File: src/rtl/decode_pipe_stage.sv
// decode_pipe_stage: registered, handshaked MAK-8 instruction-decode stage.
// Decodes each accepted 16-bit instruction into fields and controls held in an
// output register. Provides load-use bubble insertion, flush, sticky halt and a
// saturating hazard stall counter.
// Build option: define DECODE_ILLEGAL_TRAP_EN to flag opcodes 1010-1101 and 1111
// as illegal (id_illegal = 1) and halt on them; otherwise they decode as NOPs.
module decode_pipe_stage #(
    parameter int unsigned DATA_W = 16,
    parameter int unsigned PC_W   = 8,
    parameter int unsigned CNT_W  = 8
) (
    input  logic              clk,
    input  logic              rst_n,
    input  logic              if_valid,
    output logic              if_ready,
    input  logic [15:0]       if_instr,
    input  logic [PC_W-1:0]   if_pc,
    input  logic              flush,
    output logic              id_valid,
    input  logic              id_ready,
    output logic [PC_W-1:0]   id_pc,
    output logic [3:0]        id_opcode,
    output logic [2:0]        id_rd,
    output logic [2:0]        id_rs1,
    output logic [2:0]        id_rs2,
    output logic [DATA_W-1:0] id_imm_ext,
    output logic [2:0]        id_branch_cond,
    output logic [2:0]        id_alu_op,
    output logic              id_alu_src,
    output logic              id_reg_write,
    output logic              id_mem_read,
    output logic              id_mem_write,
    output logic              id_mem_to_reg,
    output logic              id_branch,
    output logic              id_jump,
    output logic              id_halt,
    output logic              id_illegal,
    output logic              halted,
    output logic [CNT_W-1:0]  stall_cnt
);

    typedef enum logic [3:0] {
        OP_RTYPE = 4'h0,
        OP_ADDI  = 4'h1,
        OP_SUBI  = 4'h2,
        OP_ANDI  = 4'h3,
        OP_ORI   = 4'h4,
        OP_XORI  = 4'h5,
        OP_LUI   = 4'h6,
        OP_LDB   = 4'h7,
        OP_STB   = 4'h8,
        OP_BR    = 4'h9,
        OP_HLT   = 4'hE
    } opcode_e;

    typedef struct packed {
        logic [PC_W-1:0]   pc;
        logic [3:0]        opcode;
        logic [2:0]        rd;
        logic [2:0]        rs1;
        logic [2:0]        rs2;
        logic [DATA_W-1:0] imm;
        logic [2:0]        branch_cond;
        logic [2:0]        alu_op;
        logic              alu_src;
        logic              reg_write;
        logic              mem_read;
        logic              mem_write;
        logic              mem_to_reg;
        logic              branch;
        logic              jump;
        logic              halt;
    } dec_t;

    dec_t              dec;
    dec_t              id_q;
    logic              id_valid_q;
    logic              halted_q;
    logic [CNT_W-1:0]  stall_q;
    logic              reads_rs1;
    logic              reads_rs2;
    logic              hazard;
    logic              accept;
    logic              trap;
    logic [DATA_W-1:0] imm_sext;
    logic [2:0]        cond;

    assign imm_sext = DATA_W'($signed(if_instr[5:0]));
    assign cond     = if_instr[11:9];

    // Decode the incoming instruction word and note which registers it reads
    always_comb begin
        dec         = '0;
        reads_rs1   = 1'b0;
        reads_rs2   = 1'b0;
        dec.pc      = if_pc;
        dec.opcode  = if_instr[15:12];
        dec.rd      = if_instr[11:9];
        dec.rs1     = if_instr[8:6];
        case (if_instr[15:12])
            OP_RTYPE: begin
                dec.rs2       = if_instr[5:3];
                dec.reg_write = 1'b1;
                dec.alu_op    = if_instr[2:0];
                reads_rs1     = 1'b1;
                reads_rs2     = 1'b1;
            end
            OP_ADDI, OP_SUBI, OP_ANDI, OP_ORI, OP_XORI: begin
                dec.imm       = imm_sext;
                dec.reg_write = 1'b1;
                dec.alu_src   = 1'b1;
                dec.alu_op    = if_instr[14:12] - 3'd1;
                reads_rs1     = 1'b1;
            end
            OP_LUI: begin
                dec.imm       = imm_sext;
                dec.reg_write = 1'b1;
                dec.alu_src   = 1'b1;
                dec.alu_op    = 3'b110;
                reads_rs1     = 1'b1;
            end
            OP_LDB: begin
                dec.imm        = imm_sext;
                dec.reg_write  = 1'b1;
                dec.alu_src    = 1'b1;
                dec.mem_read   = 1'b1;
                dec.mem_to_reg = 1'b1;
                reads_rs1      = 1'b1;
            end
            OP_STB: begin
                // store data register sits in the rd field
                dec.rs2       = if_instr[11:9];
                dec.imm       = imm_sext;
                dec.alu_src   = 1'b1;
                dec.mem_write = 1'b1;
                reads_rs1     = 1'b1;
                reads_rs2     = 1'b1;
            end
            OP_BR: begin
                dec.imm         = imm_sext;
                dec.branch_cond = cond;
                dec.branch      = ~cond[2];
                dec.jump        = cond[2];
                dec.reg_write   = (cond == 3'b101);
                reads_rs1       = ~cond[2];
            end
            OP_HLT: begin
                dec.halt = 1'b1;
            end
            default: ;
        endcase
    end

`ifdef DECODE_ILLEGAL_TRAP_EN
    logic illegal_d;
    logic illegal_q;
    assign illegal_d  = (if_instr[15:12] >= 4'hA) && (if_instr[15:12] != 4'hE);
    assign trap       = dec.halt | illegal_d;
    assign id_illegal = illegal_q;

    // Register the illegal flag alongside the decoded instruction
    always_ff @(posedge clk or negedge rst_n) begin
        if (!rst_n) begin
            illegal_q <= 1'b0;
        end else if (accept) begin
            illegal_q <= illegal_d;
        end
    end
`else
    assign trap       = dec.halt;
    assign id_illegal = 1'b0;
`endif

    // Load-use: the held load writes a register the incoming instruction reads
    assign hazard = id_valid_q & id_q.mem_read &
                    ((reads_rs1 & (dec.rs1 == id_q.rd)) |
                     (reads_rs2 & (dec.rs2 == id_q.rd)));

    assign if_ready = rst_n & ~halted_q & ~flush & ~hazard & (~id_valid_q | id_ready);
    assign accept   = if_valid & if_ready;

    // Output register: load on accept, drop valid on flush or drain
    always_ff @(posedge clk or negedge rst_n) begin
        if (!rst_n) begin
            id_valid_q <= 1'b0;
            id_q       <= '0;
        end else if (accept) begin
            id_valid_q <= 1'b1;
            id_q       <= dec;
        end else if (flush || id_ready) begin
            id_valid_q <= 1'b0;
        end
    end

    // Sticky halt, set when a halting instruction is accepted
    always_ff @(posedge clk or negedge rst_n) begin
        if (!rst_n) begin
            halted_q <= 1'b0;
        end else if (accept && trap) begin
            halted_q <= 1'b1;
        end
    end

    // Saturating count of cycles a presented instruction is blocked by a hazard
    always_ff @(posedge clk or negedge rst_n) begin
        if (!rst_n) begin
            stall_q <= '0;
        end else if (if_valid && hazard && (stall_q != '1)) begin
            stall_q <= stall_q + CNT_W'(1);
        end
    end

    assign id_valid       = id_valid_q;
    assign id_pc          = id_q.pc;
    assign id_opcode      = id_q.opcode;
    assign id_rd          = id_q.rd;
    assign id_rs1         = id_q.rs1;
    assign id_rs2         = id_q.rs2;
    assign id_imm_ext     = id_q.imm;
    assign id_branch_cond = id_q.branch_cond;
    assign id_alu_op      = id_q.alu_op;
    assign id_alu_src     = id_q.alu_src;
    assign id_reg_write   = id_q.reg_write;
    assign id_mem_read    = id_q.mem_read;
    assign id_mem_write   = id_q.mem_write;
    assign id_mem_to_reg  = id_q.mem_to_reg;
    assign id_branch      = id_q.branch;
    assign id_jump        = id_q.jump;
    assign id_halt        = id_q.halt;
    assign halted         = halted_q;
    assign stall_cnt      = stall_q;

endmodule

File: config.mk
export PLATFORM = asap7
export DESIGN_NAME = decode_pipe_stage
export DESIGN_NICKNAME = d
export VERILOG_FILES = /design/src/rtl/decode_pipe_stage.sv
export SDC_FILE = /design/constraint.sdc
export NUM_CORES = 1
export LEC_CHECK = 0
export BUFFER_PORTS_ARGS = -buffer_cell BUFx2_ASAP7_75t_R
export CAP_MARGIN = 25
export CORE_UTILIZATION = 40
export CORNER = BC
export CTS_CLUSTER_SIZE = 25
export DETAILED_ROUTE_END_ITERATION = 8
export GPL_ROUTABILITY_DRIVEN = 0
export PLACE_DENSITY_LB_ADDON = 0.12
export SYNTH_ARGS = -nofsm -noshare
export SYNTH_HDL_FRONTEND = slang
export SYNTH_SLANG_ARGS = --single-unit
File: constraint.sdc
# times in ps, capacitances in fF
create_clock -name clk -period 240 [get_ports clk]
set_input_delay 48 -clock clk [delete_from_list [all_inputs] [get_ports clk]]
set_output_delay 48 -clock clk [all_outputs]
set_load 1 [all_outputs]
Word level (Yosys, flattened, before mapping)
Index checks and enable logic that the tools add are counted.
W data, S select, Z words.
- flip-flop bits (word level): 60
- input port bits: 29
- word-level logic and storage cells: 76
- output and inout port bits: 63
- bitwise operators: 16
- equality and inequality tests: 14
- multiplexer cells: 14
- reduce and logical (&&, ||, !) cells: 12
- $add $sub $neg: 2
- operators by type and width (operator ; count):
    $reduce_or A9 Y1 ; 2
    $eq A4 B3 Y1 const B ; 4
    $mux W16 ; 1
    $reduce_or A8 Y1 ; 2
    $eq A4 B4 Y1 const B ; 3
    $and A1 B1 Y1 ; 9
    $pmux W3 S3 ; 1
    $add A8 B1 Y8 const B ; 1
    $eq A4 B2 Y1 const B ; 2
    $ne A8 B8 Y1 const B ; 1
    $mux W1 ; 7
    $eq A3 B3 Y1 ; 2
    $pmux W3 S2 ; 1
    $not A1 Y1 ; 5
    $reduce_or A5 Y1 ; 1
    $eq A4 B1 Y1 const B ; 1
    $logic_not A4 Y1 ; 1
    $pmux W1 S2 ; 2
    $eq A3 B3 Y1 const B ; 1
    $logic_and A1 B1 Y1 ; 3
    $mux W3 ; 1
    $sub A3 B1 Y3 const B ; 1
    $mux W2 ; 1
    $or A1 B1 Y1 ; 2
    other kinds (3) ; 3

Longest topological paths before layout
Gate-level depths: netlist (run 1).
- depth in word-level cells: 11
- mapped depth: 10
- depth with buffers taken out: 6

Least setup slack after synthesis (run 1)
Ideal clock, no wire load.
- kind: input to output
- from: input if_instr[15]
- to: output if_ready
- setup slack: -13.5 ps
- arrival time: 205.5 ps
- cell stages on the path: 10
- data required time: 192.0 ps
- path buffers: 4
- cell sequence: BUFx6f -> INVx3 -> BUFx6f -> AO21x2 -> XNOR2x1 -> AND4x1 -> BUFx6f -> BUFx3 -> OAI21x1 -> AND2x2
- word-level cells in the longest chain between the ends: 9
- elaborated cells on any way between the ends: 23
- those cells by class: 10 x eq/ne; 3 x mux; 7 x bitwise; 3 x reduce/logical
- ends and longest elaborated chain (element ; RTL line ; text):
    start, declared ; 16 ; input logic [15:0] if_instr,
    $eq A4 B4 Y1 (tied with other cells) ; 100 ; case (if_instr[15:12])
    $reduce_or A9 Y1 (no line) (tied with other cells) ; - ;
    $pmux W1 S2 (tied with other cells) ; 100 ;
    $and A1 B1 Y1, on equally long branches ; 176, 177 ;
    $or A1 B1 Y1 (*) ; 176 ; ((reads_rs1 & (dec.rs1 == id_q.rd)) |
    $and A1 B1 Y1 (*) ; 175 ; assign hazard = id_valid_q & id_q.mem_read &
    $not A1 Y1 (*) ; 179 ; assign if_ready = rst_n & ~halted_q & ~flush & ~hazard & (~id_valid_q | id_ready);
    $and A1 B1 Y1 (*) (2 in series) ; 179 ;
    end, declared ; 15 ; output logic if_ready,
Mark *: on every way between the ends. The rest lies on a longest branch, timed or not.

Final worst setup path (run 1)
- from: register id_q (netlist bit id_rd[0])
- to: output if_ready
- word-level cells in the longest chain between the ends: 7
- elaborated cells on any way between the ends: 9
- those cells by class: 2 x eq/ne; 7 x bitwise
- ends and longest elaborated chain (element ; RTL line ; text):
    start, declared ; 76 ; dec_t id_q;
    start signal, assigned ; 186 ; id_q <= '0;
    start signal, assigned ; 189 ; id_q <= dec;
    $eq A3 B3 Y1, on equally long branches ; 176, 177 ;
    $and A1 B1 Y1, on equally long branches ; 176, 177 ;
    $or A1 B1 Y1 (*) ; 176 ;
    $and A1 B1 Y1 (*) ; 175 ;
    $not A1 Y1 (*) ; 179 ;
    $and A1 B1 Y1 (*) (2 in series) ; 179 ;
Marked as above.

==> impl_metrics.py, run 1 <==
metrics = {
    "synthesis": {
        "syn_area_um2": 42.8,
        "synth_area_leaders": "DFFASRHQNx1_ASAP7_75t_R (43%), AOI211x1_ASAP7_75t_R (9.0%), AOI21x1_ASAP7_75t_R (6.3%)",
        "synth_ff_type": "DFFASRHQNx1_ASAP7_75t_R",
        "yosysUniqueCellTypes": 29,
        "ys.warnings.count": 1,
        "synthDominantCellAreaShare_pct": 43.4,
        "mapped_cells": 294,
        "synth_compound_gate_area_share_pct": 30.4,
        "synth.ff_latch_count": 49,
        "synth_xor_xnor_area_share_pct": 4.98,
        "syn-mean-instance-area_um2": 0.146,
        "yosys.area_share.adder_pct": 0,
        "synth.most_common_cell": "INVx1_ASAP7_75t_R",
        "synth_simple_gate_area_share_pct": 7.23,
        "share_of_flip_flops_with_an_asynchronous_set_or_reset_pct": 100,
        "seq_area_frac_synth_pct": 43.4,
        "largest_family_of_logic_cells_by_synthesized_area": "compound AO/OA/AOI/OAI gates",
        "synth.top_cells.by_count": "INVx1_ASAP7_75t_R (59), DFFASRHQNx1_ASAP7_75t_R (49), AOI21x1_ASAP7_75t_R (23), AOI211x1_ASAP7_75t_R (22), BUFx2_ASAP7_75t_R (22)",
        "synth_top_cell_by_area": "DFFASRHQNx1_ASAP7_75t_R",
    },
    "die": {
        "io_pins": 92,
        "die_area_um2": 152,
        "floorplan.initialDensity_pct": 40.4,
        "floorplan.die.width_um": 12.3,
        "floorplan.rows": 38,
        "core_region_area_um2": 106,
        "die_height_um": 12.3,
    },
    "worst_setup_path": {
        "timing.critical_path.to_type": "output pin",
        "crit_required_ps": 192,
        "worstPathMaxFanout": 5,
        "arrival_ps": 197,
        "setup.worst_path.start_class": "flip-flop",
        "timing.setup.critical_path_class": "reg2out",
        "r2r_slack_ps": 10,
    },
    "sta": {
        "maxClockFrequency_mhz": 4080,
        "worst_slack_ps": -4.99,
        "final-max-slew-violation-count": 0,
        "final_hold_viol_count": 0,
        "setup-violations-final": 1,
        "max-slew-margin-rel_pct": 51.5,
        "final.period_utilization_pct": 102,
        "period_minus_slack_ps": 245,
        "totalNegativeSetupSlack_ps": -4.99,
        "timing.clock.skew_ps": 4.32,
        "transition_at_the_pin_with_the_smallest_max_transition_slack_ps": 155,
        "setup_repair_after_global_routing_missed_its_margin": "yes",
    },
    "global_route": {
        "grt_start_max_net_pins": 50,
        "globalRoutem4Util_pct": 3.07,
        "gr-total-overflow": 0,
        "grt_pass1_wl_mm": 1.46,
        "busiest_layer": "M2",
        "m2_usage_pct": 17.2,
        "grtUsagem3_pct": 13.7,
        "gr-usage-all-layers_pct": 7.44,
        "first_global_vias": 3054,
    },
    "clock_tree": {
        "cts.clk_slew.worst_paths_ps": 31,
        "tritoncts.num_buffers": 5,
        "cts.root.buffer_cell": "BUFx2_ASAP7_75t_R",
        "tritoncts_num_sinks": 49,
        "cts_max_path_buffers": 2,
        "cts_hold_buf": 0,
        "clk_latency_ps": 42,
        "cts_max_level": 2,
        "cts_tree": "built",
    },
    "pwr": {
        "power.ir.vdd_worst_uv": 4530,
        "power_uw": 840,
        "power_density_mw_per_mm2": 15400,
        "lkg_pwr_nw": 26.8,
    },
    "detailed_routing": {
        "m4_wirelength_um": 98,
        "postRouteAntennaNets": 0,
        "num_vias": 3163,
        "dr_wl_m3_um": 413,
        "tritonroute_pass_1_iters": 4,
        "wirelength_m2_um": 352,
        "detail_route.wl_per_cell_um": 1.78,
        "total_length_of_routed_wires_um": 914,
        "detail_route.iter0.violations": 95,
        "routed_via_density": 6.15,
        "post-route-drc-count": 0,
    },
    "run_status": {
        "violations_in_the_final_reports": "setup timing",
        "status": "finished with violations",
    },
    "final_layout": {
        "area_growth_syn_to_layout_pct": 27.2,
        "final_cell_area_um2": 54.4,
        "nFillCells": 635,
        "drive_above_1_share_pct": 41.6,
        "nNetsFinal": 467,
        "antenna_cells_inserted": 0,
    },
    "job": {
        "maxCapViolations": 0,
    },
    "place": {
        "place_hpwl_um": 693,
        "io_buffers": 90,
        "placed_cell_area_um2": 53.3,
    },
    "worst_hold_path": {
        "hold_class": "in2reg",
    },
}
## power by group
group	leakage [nW]	switching [mW]	total, mW	internal [mW]
combinational	20.4	0.146	0.315	0.169
sequential	5.93	0.0344	0.376	0.342
clock	0.413	0.0961	0.149	0.0525
## kinds of logic (layout without fill, tap and decap cells)
group	count (synthesis)	count (layout)
buffers and inverters	95	191
AND/OR/NAND/NOR	34	34
XOR/XNOR	13	13
other	2	50
AO/OA/AOI/OAI	101	101
flip-flops	49	49
## metrics by stage
stage                     hold slack (ps)  instances  utilization (%)  worst slack, ps
after detailed placement             39.4        502             50.4           -0.543
after CTS                            8.14        513             51.3            -6.98
after global placement               39.5        502             50.4             1.08
final                                8.69        514             51.4            -4.99
after floorplan                      31.1        342                -            -4.02
after global routing                 6.21        514             51.4            -13.0
## path summary, 6_finish.rpt
kind	startpoint	endpoint	depth (start not counted)
worst max-delay path	id_rd[0]	if_ready	6
worst min-delay path	flush	id_valid	2
worst max register to register	id_rd[1]	id_mem_write	8
worst min register to register	id_pc[6]	id_pc[6]	1
max in group asynchronous	rst_n	id_rs1[1]	2
min in group asynchronous	rst_n	id_mem_write	2
## cell type report
cell class / instances / area, um2 / share of cell area [%]
tie: 50 / 2.19 / 4.02
timing repair buffer: 124 / 9.90 / 18.2
inverter: 60 / 2.68 / 4.93
tap: 76 / 2.22 / 4.07
sequential: 49 / 18.6 / 34.1
multi-input combinational: 148 / 18.2 / 33.5
clock buffer: 7 / 0.612 / 1.13
## critical path, stage by stage, from the launching register on
cell and delay, ps:
DFFASRHQNx1_ASAP7_75t_R 48, INVx1_ASAP7_75t_R 16, XNOR2x1_ASAP7_75t_R 19, AND4x2_ASAP7_75t_R 35, OAI21x1_ASAP7_75t_R 8, AND2x2_ASAP7_75t_R 16
BUFx3_ASAP7_75t_R 12
## repair_timing
action / CTS / global route
setup buffers: 4 / 1
gates resized for setup: 1 / 2
pin swaps: 1 / 1
setup endpoints to repair: 1 / 1
hold endpoints to repair: 0 / 0
## layout by cell type (no fill, tap or decap), types with 5 or more instances in the layout
cell and instances:
DFFASRHQNx1_ASAP7_75t_R 49, OA21x2_ASAP7_75t_R 17, BUFx3_ASAP7_75t_R 29, AND2x2_ASAP7_75t_R 8
AOI21x1_ASAP7_75t_R 23, TIEHIx1_ASAP7_75t_R 49, BUFx2_ASAP7_75t_R 95, INVx1_ASAP7_75t_R 58
AO21x1_ASAP7_75t_R 8, AOI211x1_ASAP7_75t_R 22, AO221x1_ASAP7_75t_R 16, BUFx6f_ASAP7_75t_R 6
XNOR2x2_ASAP7_75t_R 7, AO21x2_ASAP7_75t_R 5, OA211x2_ASAP7_75t_R 5
## layer usage
layer | share of wire (%) | vias up
M1 | - | 1200
M2 | 39 | 1720
M3 | 45 | 192
M4 | 11 | 51
M5 | 5.5 | 0
M6 | 0 | 0
M7 | 0 | -
(Power assumes the default switching activity.)
==> run 2, diff against run 1 <==
Settings changed: GPL_TIMING_DRIVEN from default to 0, PLACE_DENSITY_LB_ADDON 0.12 to 0.3.
==> impl_metrics.py, run 2 (synthesis gave the netlist of run 1 again) <==
metrics = {
    "run_status": {
        "status": "finished with violations",
        "violations_in_the_final_reports": "setup timing",
    },
    "worst_setup_path": {
        "critical_path.reg2reg.startpoint": "id_rd[0]",
        "crit_path_frequent_cell": "BUFx3_ASAP7_75t_R",
        "crit_path_cell_trace": "BUFx3 -> XOR2x2 -> AND4x1 -> OAI21x1 -> AND2x2 -> BUFx3",
        "crit_path_start": "id_rd[0]",
        "timing.critical_path.to_type": "output pin",
        "r2r_cells": 9,
        "critical_r2r_capture": "id_opcode[3]",
        "critical-path-top-delay-family": "flip-flops",
        "timing.setup.critical_path_class": "reg2out",
        "arrival_ps": 198,
        "worstPathMaxFanout": 2,
        "setup.worst_path.start_class": "flip-flop",
        "timing.critical_path.buf_inv": 2,
        "cell_with_the_largest_stage_delay_on_the_worst_path": "DFFASRHQNx1_ASAP7_75t_R",
        "cpPeakStageDelay_ps": 50,
        "crit_required_ps": 192,
        "r2r_slack_ps": 7,
    },
    "die": {
        "die_height_um": 12.3,
        "io_pins": 92,
        "die_area_um2": 152,
        "floorplan.rows": 38,
        "floorplan.initialDensity_pct": 40.4,
        "core_region_area_um2": 106,
        "floorplan.die.width_um": 12.3,
    },
    "sta": {
        "period_minus_slack_ps": 246,
        "worst_slack_ps": -6.17,
        "transition_at_the_pin_with_the_smallest_max_transition_slack_ps": 115,
        "final-max-slew-violation-count": 0,
        "final.period_utilization_pct": 103,
        "maxClockFrequency_mhz": 4060,
        "setup-violations-final": 1,
        "final_hold_viol_count": 0,
        "timing.clock.skew_ps": 4.24,
        "max-slew-margin-rel_pct": 64.0,
        "final.hold.worst_slack_ps": 8.14,
        "setup_repair_after_global_routing_missed_its_margin": "yes",
    },
    "clock_tree": {
        "tritoncts_num_sinks": 49,
        "cts.root.buffer_cell": "BUFx2_ASAP7_75t_R",
        "cts_max_path_buffers": 2,
        "tritoncts.num_buffers": 5,
        "cts_max_level": 2,
        "cts_tree": "built",
        "clk_latency_ps": 42,
        "cts.clk_slew.worst_paths_ps": 33,
    },
    "final_layout": {
        "mostFrequentLayoutCell": "BUFx2_ASAP7_75t_R",
        "final_cell_area_um2": 55.3,
        "mostFrequentLayoutCells": "BUFx2_ASAP7_75t_R (110), INVx1_ASAP7_75t_R (56), DFFASRHQNx1_ASAP7_75t_R (49), TIEHIx1_ASAP7_75t_R (49), AOI21x1_ASAP7_75t_R (23)",
        "drive_above_1_share_pct": 43.1,
        "antenna_cells_inserted": 0,
        "area_growth_syn_to_layout_pct": 29.3,
        "nNetsFinal": 474,
    },
    "global_route": {
        "m2_usage_pct": 16.5,
        "grt_pass1_wl_mm": 1.43,
        "busiest_layer": "M2",
        "gr-usage-all-layers_pct": 7.27,
        "grtUsagem3_pct": 14.0,
        "globalRoutem4Util_pct": 2.94,
        "grt_start_max_net_pins": 51,
        "gr-total-overflow": 0,
        "first_global_vias": 2887,
    },
    "job": {
        "maxCapViolations": 0,
    },
    "detailed_routing": {
        "num_vias": 3147,
        "tritonroute_pass_1_iters": 3,
        "dr_wl_m3_um": 426,
        "m4_wirelength_um": 101,
        "routed_via_density": 6.04,
        "detail_route.wl_per_cell_um": 1.76,
        "post-route-drc-count": 0,
        "total_length_of_routed_wires_um": 917,
        "postRouteAntennaNets": 0,
        "detail_route.iter0.violations": 56,
        "wirelength_m2_um": 346,
    },
    "pwr": {
        "power_density_mw_per_mm2": 15600,
        "lkg_pwr_nw": 27.6,
        "power.ir.vdd_worst_uv": 4580,
        "power_uw": 862,
    },
    "place": {
        "place_hpwl_um": 710,
        "place_ws_ps": -43.5,
        "io_buffers": 86,
        "placed_cell_area_um2": 53.7,
    },
    "worst_hold_path": {
        "holdPathEnd": "id_valid",
        "hold_class": "in2reg",
        "hp-start": "flush",
        "depth_of_the_worst_hold_timing_path": 2,
    },
}
[run 2: cell count changes in the layout (fill, tap and decap cells not counted), moves of 2 or more]
cell / delta
INVx1_ASAP7_75t_R: -2
BUFx4f_ASAP7_75t_R: +4
BUFx2_ASAP7_75t_R: +15
INVx2_ASAP7_75t_R: +2
BUFx3_ASAP7_75t_R: -14
BUFx12f_ASAP7_75t_R: +2
[run 2: where the power goes]
group,switching [mW],internal [mW],total (mW)
registers,0.0368,0.342,0.378
logic,0.149,0.184,0.333
clock network,0.101,0.0503,0.151
total,0.287,0.576,0.862
[run 2: layer usage]
| layer | vias to the layer above | part of all wire (%) |
|---|---|---|
| M4 | 45 | 11 |
| M5 | 0 | 4.6 |
| M2 | 1693 | 38 |
| M1 | 1214 | - |
| M6 | 0 | 0 |
| M3 | 195 | 46 |
| M7 | - | 0 |
[run 2: what timing repair did]
item                                    in CTS  in global routing
pin swaps                                    2                  4
resized for setup                           11                  3
hold buffers                                 0                  0
setup buffers                                7                  5
endpoints found under the setup margin       1                 39
gates cloned                                 0                  1
[run 2: how the worst max path moves through the flow]
stage	to	cells after the start	slack, ps
after floorplan	if_ready	10	-4
after global placement	id_mem_write	7	-42
after detailed placement	id_mem_write	7	-44
after CTS	if_ready	7	-17
after global routing	if_ready	6	-14
final	if_ready	6	-6
[run 2: worst reg2reg max path, delay by kind of cell (launching register included)]
family                 cells  stage delay (ps)
XOR/XNOR                   1               23
AO/OA/AOI/OAI              3               49
AND/OR/NAND/NOR            1               27
buffers and inverters      4               69
flip-flops                 1               50
[run 2: layout make-up]
type	count	area, um2
Tap cell	76	2.22
Fill cell	617	50.5
Tie cell	50	2.19
Buffer	32	3.24
Sequential cell	49	18.6
Clock buffer	6	0.539
Clock inverter	1	0.0875
Multi-Input combinational cell	148	18.3
Timing Repair Buffer	99	7.45
Inverter	60	2.71
[run 2: through the flow]
| stage | setup TNS [ps] | util, % | cells |
|---|---|---|---|
| 2_1_floorplan | -4.02 | - | 342 |
| 3_3_place_gp | -1379 | 50.7 | 504 |
| 3_5_place_dp | -1417 | 50.7 | 504 |
| 4_1_cts | -48.5 | 52.0 | 517 |
| 5_1_grt | -14.5 | 52.3 | 521 |
| 6_report | -6.17 | 52.3 | 521 |
==> run 3, diff against run 2 <==
Settings changed: ABC_AREA from default to 1, GPL_TIMING_DRIVEN 0 to default.
==> impl_metrics.py, run 3 <==
metrics = {
    "place": {
        "io_buffers": 90,
        "place_inst": 604,
        "placed_cell_area_um2": 63.5,
        "place_hpwl_um": 832,
    },
    "synthesis": {
        "syn-mean-instance-area_um2": 0.135,
        "synth.ff_latch_count": 49,
        "seq_area_frac_synth_pct": 36.3,
        "synth_top_cell_by_area": "DFFASRHQNx1_ASAP7_75t_R",
        "synth.top_cells.by_count": "INVx1_ASAP7_75t_R (70), NAND2x1_ASAP7_75t_R (59), NAND3x1_ASAP7_75t_R (52), OAI21x1_ASAP7_75t_R (51), DFFASRHQNx1_ASAP7_75t_R (49)",
        "syn_area_um2": 51.2,
        "mapped_cells": 380,
        "synthDominantCellAreaShare_pct": 36.3,
        "synth.most_common_cell": "INVx1_ASAP7_75t_R",
        "share_of_flip_flops_with_an_asynchronous_set_or_reset_pct": 100,
        "ys.warnings.count": 1,
        "synth_area_leaders": "DFFASRHQNx1_ASAP7_75t_R (36%), NAND3x1_ASAP7_75t_R (16%), OAI21x1_ASAP7_75t_R (12%)",
        "yosysUniqueCellTypes": 26,
        "synth_ff_type": "DFFASRHQNx1_ASAP7_75t_R",
    },
    "final_layout": {
        "drive_above_1_share_pct": 32.0,
        "antenna_cells_inserted": 0,
        "fin_cells": 617,
        "area_growth_syn_to_layout_pct": 26.7,
        "final_cell_area_um2": 64.9,
        "nNetsFinal": 563,
        "mostFrequentLayoutCell": "BUFx2_ASAP7_75t_R",
        "mostFrequentLayoutCells": "BUFx2_ASAP7_75t_R (89), INVx1_ASAP7_75t_R (66), NAND2x1_ASAP7_75t_R (57)",
    },
    "sta": {
        "setup-violations-final": 1,
        "timing.clock.skew_ps": 3.43,
        "final_hold_viol_count": 0,
        "transition_at_the_pin_with_the_smallest_max_transition_slack_ps": 124,
        "final.period_utilization_pct": 100,
        "worst_slack_ps": -1.20,
        "maxClockFrequency_mhz": 4150,
        "final-max-slew-violation-count": 0,
        "max-slew-margin-rel_pct": 61.2,
        "period_minus_slack_ps": 241,
        "setup_repair_after_global_routing_missed_its_margin": "yes",
    },
    "job": {
        "maxCapViolations": 0,
    },
    "worst_hold_path": {
        "hold_class": "in2reg",
        "depth_of_the_worst_hold_timing_path": 2,
    },
    "pwr": {
        "clockPowerShare_pct": 40.2,
        "lkg_pwr_nw": 36.4,
        "pwr-share-seq_pct": 38.3,
        "combinationalPowerShare_pct": 21.5,
        "sw_frac_of_total_pct": 37.9,
        "intPower_uw": 272,
        "power.ir.vdd_worst_uv": 3320,
        "power_density_mw_per_mm2": 6750,
        "power_uw": 438,
        "net-switching-power_uw": 166,
    },
    "clock_tree": {
        "tritoncts_num_sinks": 49,
        "cts.clk_slew.worst_paths_ps": 22,
        "clk_latency_ps": 44,
        "cts_max_path_buffers": 2,
        "tritoncts.num_buffers": 5,
        "cts_hold_buf": 0,
        "cts.root.buffer_cell": "BUFx4_ASAP7_75t_R",
        "cts_tree": "built",
        "cts_max_level": 2,
    },
    "die": {
        "io_pins": 92,
        "floorplan.initialDensity_pct": 41.0,
        "floorplan.die.width_um": 13.3,
        "core_region_area_um2": 125,
        "die_height_um": 13.3,
        "floorplan.rows": 41,
        "die_area_um2": 177,
    },
    "worst_setup_path": {
        "r2r_cells": 11,
        "worstPathMaxFanout": 3,
        "setup.worst_path.start_class": "flip-flop",
        "arrival_ps": 193,
        "timing.setup.critical_path_class": "reg2out",
        "r2r_slack_ps": 22,
        "crit_required_ps": 192,
        "timing.critical_path.to_type": "output pin",
    },
    "detailed_routing": {
        "total_length_of_routed_wires_mm": 1.05,
        "postRouteAntennaNets": 0,
        "post-route-drc-count": 0,
        "detail_route.iter0.violations": 46,
        "detail_route.wl_per_cell_um": 1.69,
        "num_vias": 3682,
        "tritonroute_pass_1_iters": 3,
        "routed_via_density": 5.97,
    },
    "global_route": {
        "grt_pass1_wl_mm": 1.70,
        "gr-total-overflow": 0,
        "first_global_vias": 3539,
        "gr-usage-all-layers_pct": 7.33,
        "grt_start_max_net_pins": 50,
    },
    "run_status": {
        "violations_in_the_final_reports": "setup timing",
        "status": "finished with violations",
    },
}
run 3: per-stage QoR:
| stage | setup WS, ps | util, % | TNS, ps | hold slack (ps) |
|---|---|---|---|---|
| 2_1_floorplan | 0.500 | - | 0 | 31.1 |
| 3_3_place_gp | -10.1 | 50.8 | -339 | 40.6 |
| 3_5_place_dp | -15.0 | 50.8 | -467 | 41.2 |
| 4_1_cts | -3.61 | 51.9 | -3.61 | 8.16 |
| 5_1_grt | -9.14 | 51.9 | -9.14 | 7.56 |
| 6_report | -1.20 | 51.9 | -1.20 | 9.68 |
run 3: repair_timing:
item,in CTS,in global routing
resized for setup,3,0
pin swaps,2,1
gates cloned,0,0
setup buffers,5,0
endpoints found under the setup margin,1,1
run 3: critical path, cell delays in order (launching register included):
cell	delay, ps
DFFASRHQNx1_ASAP7_75t_R	54
XOR2x2_ASAP7_75t_R	28
AND3x1_ASAP7_75t_R	19
OAI21x1_ASAP7_75t_R	12
OAI21x1_ASAP7_75t_R	9
AOI21x1_ASAP7_75t_R	10
BUFx3_ASAP7_75t_R	16
run 3: logic make-up (layout without fill, tap and decap cells):
| logic type | Yosys count | count (layout) | share of synthesized area (%) |
|---|---|---|---|
| other | 2 | 50 | 0.171 |
| xor gates and xnor gates | 11 | 11 | 3.45 |
| and+or+nand+nor | 148 | 148 | 33.5 |
| DFF | 49 | 49 | 36.3 |
| buffers and inverters | 106 | 213 | 12.1 |
| AOI/OAI and AO/OA | 64 | 64 | 14.5 |
run 3: routing by layer:
layer  track usage (%)  wire [um]  vias up
M2                16.6        408     2014
M1                   -          -     1423
M6                   0          0        0
M4                2.22         74       60
M3                14.4        510      185
M5                2.78         51        0
M7                   0          0        -
run 3: final timing paths:
| path | from | end |
|---|---|---|
| max in group asynchronous | rst_n | id_branch_cond[2] |
| worst max-delay path | id_rd[1] | if_ready |
| min in group asynchronous | rst_n | id_pc[3] |
| worst min register to register | halted | halted |
| worst min-delay path | flush | id_valid |
| worst max register to register | stall_cnt[1] | stall_cnt[1] |
run 3: cell type report:
type	instances	area, um2
Inverter	71	3.18
Tie cell	50	2.19
Sequential cell	49	18.6
Fill cell	694	60.1
Clock buffer	6	0.685
Tap cell	82	2.39
Clock inverter	2	0.160
Timing Repair Buffer	134	10.9
Multi-Input combinational cell	223	26.8
run 3: power by group through the flow:
stage          clock network (mW)  logic, mW  registers (mW)
2_1_floorplan                   0     0.0592           0.173
3_3_place_gp                    0     0.0933           0.173
3_5_place_dp                    0     0.0937           0.173
4_1_cts                     0.181     0.0944           0.168
5_1_grt                     0.189     0.0987           0.168
6_report                    0.176     0.0942           0.168
